==> config.mk <==
export PLATFORM = asap7
export DESIGN_NAME = alu_issue_ctrl_flat
export DESIGN_NICKNAME = d
export VERILOG_FILES = /design/src/rtl/alu_issue_ctrl_if.sv /design/src/rtl/alu_issue_ctrl.sv /design/src/flat_wrapper.sv
export SDC_FILE = /design/constraint.sdc
export NUM_CORES = 1
export LEC_CHECK = 0
export ABC_AREA = 1
export BUFFER_PORTS_ARGS = -buffer_cell BUFx2_ASAP7_75t_R
export CAP_MARGIN = 20
export CORE_ASPECT_RATIO = 1.5
export CORE_MARGIN = 1
export CORE_UTILIZATION = 40
export CORNER = BC
export DETAILED_ROUTE_END_ITERATION = 10
export GPL_TIMING_DRIVEN = 0
export PLACE_DENSITY = 0.71
export SYNTH_ARGS = -nofsm -noshare
export SYNTH_HDL_FRONTEND = slang
export SYNTH_SLANG_ARGS = --single-unit
==> constraint.sdc <==
# times in ps, capacitances in fF
create_clock -name clk -period 250 [get_ports clk]
set_input_delay 0 -clock clk [delete_from_list [all_inputs] [get_ports clk]]
set_output_delay 0 -clock clk [all_outputs]
set_load 0.5 [all_outputs]
==> src/rtl/alu_issue_ctrl_if.sv <==
// Command, ALU-side and response signals for alu_issue_ctrl.
// ALU_CHAIN_EN adds cmd_chain to the command channel.
interface alu_issue_ctrl_if #(
  parameter int unsigned CNT_W = 4
) ();
  logic             cmd_valid;
  logic             cmd_ready;
  logic [1:0]       cmd_op;
  logic [1:0]       cmd_a;
  logic [1:0]       cmd_b;
`ifdef ALU_CHAIN_EN
  logic             cmd_chain;
`endif
  logic [1:0]       alu_a;
  logic [1:0]       alu_b;
  logic             alu_op;
  logic [4:0]       functop;
  logic [1:0]       alu_result;
  logic             alu_carry;
  logic             alu_borrow;
  logic             rsp_valid;
  logic             rsp_ready;
  logic [1:0]       rsp_result;
  logic             rsp_carry;
  logic             rsp_borrow;
  logic [CNT_W-1:0] op_count;

  // Controller side.
  modport slave (
    input  cmd_valid, cmd_op, cmd_a, cmd_b,
`ifdef ALU_CHAIN_EN
    input  cmd_chain,
`endif
    input  alu_result, alu_carry, alu_borrow, rsp_ready,
    output cmd_ready, alu_a, alu_b, alu_op, functop,
    output rsp_valid, rsp_result, rsp_carry, rsp_borrow, op_count
  );

  // Instruction path / ALU / consumer side.
  modport master (
    output cmd_valid, cmd_op, cmd_a, cmd_b,
`ifdef ALU_CHAIN_EN
    output cmd_chain,
`endif
    output alu_result, alu_carry, alu_borrow, rsp_ready,
    input  cmd_ready, alu_a, alu_b, alu_op, functop,
    input  rsp_valid, rsp_result, rsp_carry, rsp_borrow, op_count
  );
endinterface

==> src/rtl/alu_issue_ctrl.sv <==
// Issues one command at a time to the 2-bit ALU, holds operands for a settle window and
// returns the captured result. Define ALU_CHAIN_EN to feed the last result back as operand a.
module alu_issue_ctrl #(
  parameter int unsigned SETTLE_CYC = 1,
  parameter int unsigned CNT_W      = 4
) (
  input logic             clk,
  input logic             rst,
  alu_issue_ctrl_if.slave bus
);

  typedef enum logic [1:0] {StIdle, StDrive, StResp} state_e;

  localparam logic [1:0] OpAdd = 2'b00;
  localparam logic [1:0] OpSub = 2'b01;
  localparam logic [1:0] OpAnd = 2'b10;
  localparam logic [1:0] OpOr  = 2'b11;
  localparam logic [3:0] SettleLoad = 4'(SETTLE_CYC - 1);

  state_e           state_q, state_d;
  logic [1:0]       op_q, op_d;
  logic [1:0]       a_q, a_d;
  logic [1:0]       b_q, b_d;
  logic [3:0]       settle_q, settle_d;
  logic [1:0]       res_q, res_d;
  logic             carry_q, carry_d;
  logic             borrow_q, borrow_d;
  logic             valid_q, valid_d;
  logic [CNT_W-1:0] cnt_q, cnt_d;
  logic             accept;

  assign bus.cmd_ready  = (state_q == StIdle) & ~rst;
  assign accept         = bus.cmd_valid & bus.cmd_ready;
  assign bus.rsp_valid  = valid_q;
  assign bus.rsp_result = res_q;
  assign bus.rsp_carry  = carry_q;
  assign bus.rsp_borrow = borrow_q;
  assign bus.op_count   = cnt_q;

  always_comb begin
    state_d  = state_q;
    op_d     = op_q;
    a_d      = a_q;
    b_d      = b_q;
    settle_d = settle_q;
    res_d    = res_q;
    carry_d  = carry_q;
    borrow_d = borrow_q;
    valid_d  = valid_q;
    cnt_d    = cnt_q;
    unique case (state_q)
      StIdle: begin
        if (accept) begin
          op_d     = bus.cmd_op;
`ifdef ALU_CHAIN_EN
          // res_q still holds the last captured result (00 after reset).
          a_d      = bus.cmd_chain ? res_q : bus.cmd_a;
`else
          a_d      = bus.cmd_a;
`endif
          b_d      = bus.cmd_b;
          settle_d = SettleLoad;
          state_d  = StDrive;
        end
      end
      StDrive: begin
        if (settle_q == 4'd0) begin
          res_d    = bus.alu_result;
          carry_d  = bus.alu_carry & (op_q == OpAdd);
          borrow_d = bus.alu_borrow & (op_q == OpSub);
          valid_d  = 1'b1;
          state_d  = StResp;
        end else begin
          settle_d = settle_q - 4'd1;
        end
      end
      StResp: begin
        if (bus.rsp_ready) begin
          valid_d = 1'b0;
          cnt_d   = cnt_q + 1'b1;
          state_d = StIdle;
        end
      end
      default: state_d = StIdle;
    endcase
  end

  // ALU inputs are only live while driving; parked at zero otherwise.
  always_comb begin
    bus.alu_op  = 1'b0;
    bus.functop = 5'b00000;
    bus.alu_a   = 2'b00;
    bus.alu_b   = 2'b00;
    if (state_q == StDrive) begin
      bus.alu_op = 1'b1;
      bus.alu_a  = a_q;
      bus.alu_b  = b_q;
      unique case (op_q)
        OpAdd: bus.functop = 5'b01000;
        OpSub: bus.functop = 5'b00100;
        OpAnd: bus.functop = 5'b00000;
        OpOr:  bus.functop = 5'b11000;
        default: bus.functop = 5'b00000;
      endcase
    end
  end

  always_ff @(posedge clk or posedge rst) begin
    if (rst) begin
      state_q  <= StIdle;
      op_q     <= 2'b00;
      a_q      <= 2'b00;
      b_q      <= 2'b00;
      settle_q <= 4'd0;
      res_q    <= 2'b00;
      carry_q  <= 1'b0;
      borrow_q <= 1'b0;
      valid_q  <= 1'b0;
      cnt_q    <= '0;
    end else begin
      state_q  <= state_d;
      op_q     <= op_d;
      a_q      <= a_d;
      b_q      <= b_d;
      settle_q <= settle_d;
      res_q    <= res_d;
      carry_q  <= carry_d;
      borrow_q <= borrow_d;
      valid_q  <= valid_d;
      cnt_q    <= cnt_d;
    end
  end

endmodule

==> src/flat_wrapper.sv <==
// flat-port wrapper written by rule: the top's interface ports become plain ports
module alu_issue_ctrl_flat 
#(
  parameter int unsigned SETTLE_CYC = 1,
  parameter int unsigned CNT_W      = 4
)
  (clk, rst, bus_cmd_valid, bus_cmd_op, bus_cmd_a, bus_cmd_b, bus_alu_result, bus_alu_carry, bus_alu_borrow, bus_rsp_ready, bus_cmd_ready, bus_alu_a, bus_alu_b, bus_alu_op, bus_functop, bus_rsp_valid, bus_rsp_result, bus_rsp_carry, bus_rsp_borrow, bus_op_count);
  alu_issue_ctrl_if #(.CNT_W(CNT_W)) bus_i ();
  input logic clk;
  input logic rst;
  input wire logic [$bits(bus_i.cmd_valid)-1:0] bus_cmd_valid;
  input wire logic [$bits(bus_i.cmd_op)-1:0] bus_cmd_op;
  input wire logic [$bits(bus_i.cmd_a)-1:0] bus_cmd_a;
  input wire logic [$bits(bus_i.cmd_b)-1:0] bus_cmd_b;
  input wire logic [$bits(bus_i.alu_result)-1:0] bus_alu_result;
  input wire logic [$bits(bus_i.alu_carry)-1:0] bus_alu_carry;
  input wire logic [$bits(bus_i.alu_borrow)-1:0] bus_alu_borrow;
  input wire logic [$bits(bus_i.rsp_ready)-1:0] bus_rsp_ready;
  output wire logic [$bits(bus_i.cmd_ready)-1:0] bus_cmd_ready;
  output wire logic [$bits(bus_i.alu_a)-1:0] bus_alu_a;
  output wire logic [$bits(bus_i.alu_b)-1:0] bus_alu_b;
  output wire logic [$bits(bus_i.alu_op)-1:0] bus_alu_op;
  output wire logic [$bits(bus_i.functop)-1:0] bus_functop;
  output wire logic [$bits(bus_i.rsp_valid)-1:0] bus_rsp_valid;
  output wire logic [$bits(bus_i.rsp_result)-1:0] bus_rsp_result;
  output wire logic [$bits(bus_i.rsp_carry)-1:0] bus_rsp_carry;
  output wire logic [$bits(bus_i.rsp_borrow)-1:0] bus_rsp_borrow;
  output wire logic [$bits(bus_i.op_count)-1:0] bus_op_count;
  assign bus_i.cmd_valid = bus_cmd_valid;
  assign bus_i.cmd_op = bus_cmd_op;
  assign bus_i.cmd_a = bus_cmd_a;
  assign bus_i.cmd_b = bus_cmd_b;
  assign bus_i.alu_result = bus_alu_result;
  assign bus_i.alu_carry = bus_alu_carry;
  assign bus_i.alu_borrow = bus_alu_borrow;
  assign bus_i.rsp_ready = bus_rsp_ready;
  assign bus_cmd_ready = bus_i.cmd_ready;
  assign bus_alu_a = bus_i.alu_a;
  assign bus_alu_b = bus_i.alu_b;
  assign bus_alu_op = bus_i.alu_op;
  assign bus_functop = bus_i.functop;
  assign bus_rsp_valid = bus_i.rsp_valid;
  assign bus_rsp_result = bus_i.rsp_result;
  assign bus_rsp_carry = bus_i.rsp_carry;
  assign bus_rsp_borrow = bus_i.rsp_borrow;
  assign bus_op_count = bus_i.op_count;
  alu_issue_ctrl #(.SETTLE_CYC(SETTLE_CYC), .CNT_W(CNT_W)) u_core (.clk(clk), .rst(rst), .bus(bus_i));
endmodule
==> results.md <==
- Syn Area/Cell: 0.150 um^2
- # diodes: 0
- Port bufs: 31
- Placed cells: 226
- Fraction of registers with async set/reset: 1.00
- Clk Latency, worst-skew pair: between 30 and 40 ps
- WP data arrival: 203 ps
- Final Hold Fails: 1
- Postcts setup bufs: 0
- Starting DRT DRC Count: 18
- Largest net degree at the start of global routing: 22
- Total routed wirelength: 303 um
- Synthesized area: 17.4 um^2
- CTS tree: built
- Final setup fails: 0
- Die W: 7.38 um
- Yosys reg bits: 21
- Reg-to-Reg Start: u_core.settle_q[0]
- Storage cell area: 7.96 um^2
- Hold_ws: -0.165 ps
- Status: complete, but fails checks
- Slew HR: 0.599
- CTS buffer count: 3
- Synth cell types: 20
- CP Capture Type: register
- Total track usage: 0.0570
- Vias per inst: 4.72
- Core area: 41.9 um^2
- Fmax: 5520 MHz
- Fin crit share: 0.725
- First-pass GRT wire length: 544 um
- Lkg Pwr: 12.3 nW
- VDD IR max: roughly 8.4 mV
- Slowest cell on crit path: DFFASRHQNx1
- Cell Pwr Density: 25100 nW/um^2
- Via Count: 1245
- Grt ovf: 0
- Fillers: about 240
- Clk root buf: BUFx2
- Post-Place Worst Slack: a little over 80 ps
- Worst path required time: 272 ps
- Startpoint types: register
- Sequential area share after synthesis: 0.458
- Max clock buf depth: 2
- Critical path, cell by cell: NAND2x2, NOR2x2, NAND2x2, NOR2x1, BUFx2, AOI21x1
- Initial Util: 0.415
- Finished Cell Area: 25.0 um^2
- R2R setup slack: a little under 70 ps
- Top_reg_cell synth: DFFASRHQNx1
- FF-to-FF End: u_core.bus.rsp_result[1]
- Final core utilization: 0.597
- CP peak stage delay: 60 ps
- Die area: approximately 74 um^2
- Reg2reg path depth: 6
- Area of the multi-input gates: about 8 um^2
- Antenna-violating nets left: 0
- CTS sink cnt: 21
- Post-route insts no fill: 264
- Number of global-route vias before repair: 1401
- H-Tree Level Count: 1
- Hold Crit Class: input port to async pin
- Gate Count Post-Synth: 116
- DRT Pass-1 Iters: 2
- CP dominant cell by count: NAND2x2
- DR DRC count: 0
- Final nets: 221
- Critical path class: register to register
- I/O pin cnt: 34
- Syn. warnings: 1
- Area after DPL: 22.2 um^2
- Tot Pwr: roughly 630 uW
- Setup ws final: 68.7 ps
- GP Congestion: 0.487
- Layout Skew: 2.48 ps
- Failing checks: negative hold slack
- Worst-Margin Slew: between 100 and 150 ps
- Setup TNS: 0 ps
- Post-DP HPWL: 235 um
- Chip height: 10.1 um
- Synth-to-Final Area Change: 44.0%
- RSZ-0062 raised after global routing: no
- Worst-path clk slew: ~25 ps
- Post-layout min period: 181 ps
- Final Slew Violations: 0
- Cell Rows: 29
- Routed wire per std cell: 1.15 um
- Crit-path max FO: 10
- Max-cap violations: 0
- Share of layout cells above drive strength 1: 0.442
==> per-layer routing <==
| layer | vias to the layer above | share of wire | GRT usage | routed length, um |
|---|---|---|---|---|
| M2 | 665 | 0.31 | 0.0978 | 94 |
| M3 | 49 | 0.56 | 0.131 | 171 |
| M1 | 508 | - | - | - |
| M5 | 0 | 0.069 | 0.0298 | 21 |
| M4 | 23 | 0.053 | 0.0146 | 16 |
| M7 | - | 0 | 0 | 0 |
| M6 | 0 | 0 | 0 | 0 |
==> cells in the final DEF (no fill, tap or decap) <==
cell type | Yosys | routed
DFFASRHQNx1 | 21 | 21
AND3x1 | 2 | 2
INVx5 | 1 | 1
AOI21x1 | 4 | 4
NOR2x2 | 3 | 3
TIEHIx1 | 1 | 21
INVx1 | 17 | 17
NOR3x1 | 1 | 1
NAND3x1 | 4 | 4
NOR2x1 | 10 | 10
OR2x2 | 1 | 1
NAND2x1 | 15 | 15
TIELOx1 | 1 | 2
OAI21x1 | 16 | 16
BUFx6f | 2 | 2
AND2x2 | 1 | 1
BUFx2 | 3 | 72
AO21x1 | 2 | 2
NAND2x2 | 6 | 6
XOR2x2 | 5 | 5
==> power by group <==
group | internal (mW) | switching [mW] | leakage, nW
combinational | 0.155 | 0.175 | 9.77
sequential | 0.188 | 0.0487 | 2.36
clock | 0.0215 | 0.0381 | 0.174
total | 0.365 | 0.262 | 12.3
==> synthesized netlist by cell type, types with 2 or more instances <==
cell | number | area (um^2)
XOR2x2 | 5 | 0.802
NAND2x1 | 15 | 1.31
NOR2x2 | 3 | 0.437
AO21x1 | 2 | 0.175
BUFx2 | 3 | 0.219
NAND3x1 | 4 | 0.642
NOR2x1 | 10 | 0.875
INVx1 | 17 | 0.744
DFFASRHQNx1 | 21 | 7.96
NAND2x2 | 6 | 0.875
AND3x1 | 2 | 0.175
OAI21x1 | 16 | 1.87
AOI21x1 | 4 | 0.467
BUFx6f | 2 | 0.292
==> flip-flops by register name, indices dropped and copies added (netlist names) <==
register and flops:
u_core.bus.op_count 4, u_core.op_q 2, u_core.bus.rsp_carry 1, u_core.settle_q 4, u_core.bus.rsp_result 2, u_core.bus.rsp_valid 1
u_core.a_q 2, u_core.b_q 2, u_core.state_q 2, u_core.bus.rsp_borrow 1
==> cell families after synthesis <==
kind of cell              after synthesis  synth area share
AOI/OAI and AO/OA                      22             0.144
xor gates and xnor gates                5            0.0462
buffers and inverters                  23            0.0781
DFF                                    21             0.458
other                                   2           0.00504
and+or+nand+nor                        43             0.268
==> worst max path at each step <==
stage                            start                        to  slack (ps)  cells past startpoint
floorplan           u_core.settle_q[0]  u_core.bus.rsp_result[0]          94                      5
global placement    u_core.settle_q[0]  u_core.bus.rsp_result[0]          86                      5
detailed placement  u_core.settle_q[0]  u_core.bus.rsp_result[0]          82                      5
CTS                  u_core.state_q[1]            bus_functop[3]          68                      5
global route        u_core.settle_q[0]  u_core.bus.rsp_result[1]          63                      6
finish              u_core.settle_q[0]  u_core.bus.rsp_result[1]          69                      6
==> layout make-up <==
class	instances	share of cell area
Buffer	5	0.0204
Clock buffer	4	0.0117
Inverter	18	0.0338
Multi-Input combinational cell	70	0.318
Sequential cell	21	0.318
Tap cell	58	0.0676
Tie cell	23	0.0402
Timing Repair Buffer	65	0.190
==> what timing repair did <==
item,in CTS,in global routing
hold buffers,34,0
gates resized for setup,0,0
endpoints found under the hold margin,18,0
==> critical path, delay by kind of cell, from the launching register on <==
| family | cells | cell delay, ps |
|---|---|---|
| AOI/OAI and AO/OA | 1 | 8 |
| buffers and inverters | 1 | 16 |
| DFF | 1 | 60 |
| and+or+nand+nor | 4 | 81 |
(Power assumes the default switching activity.)
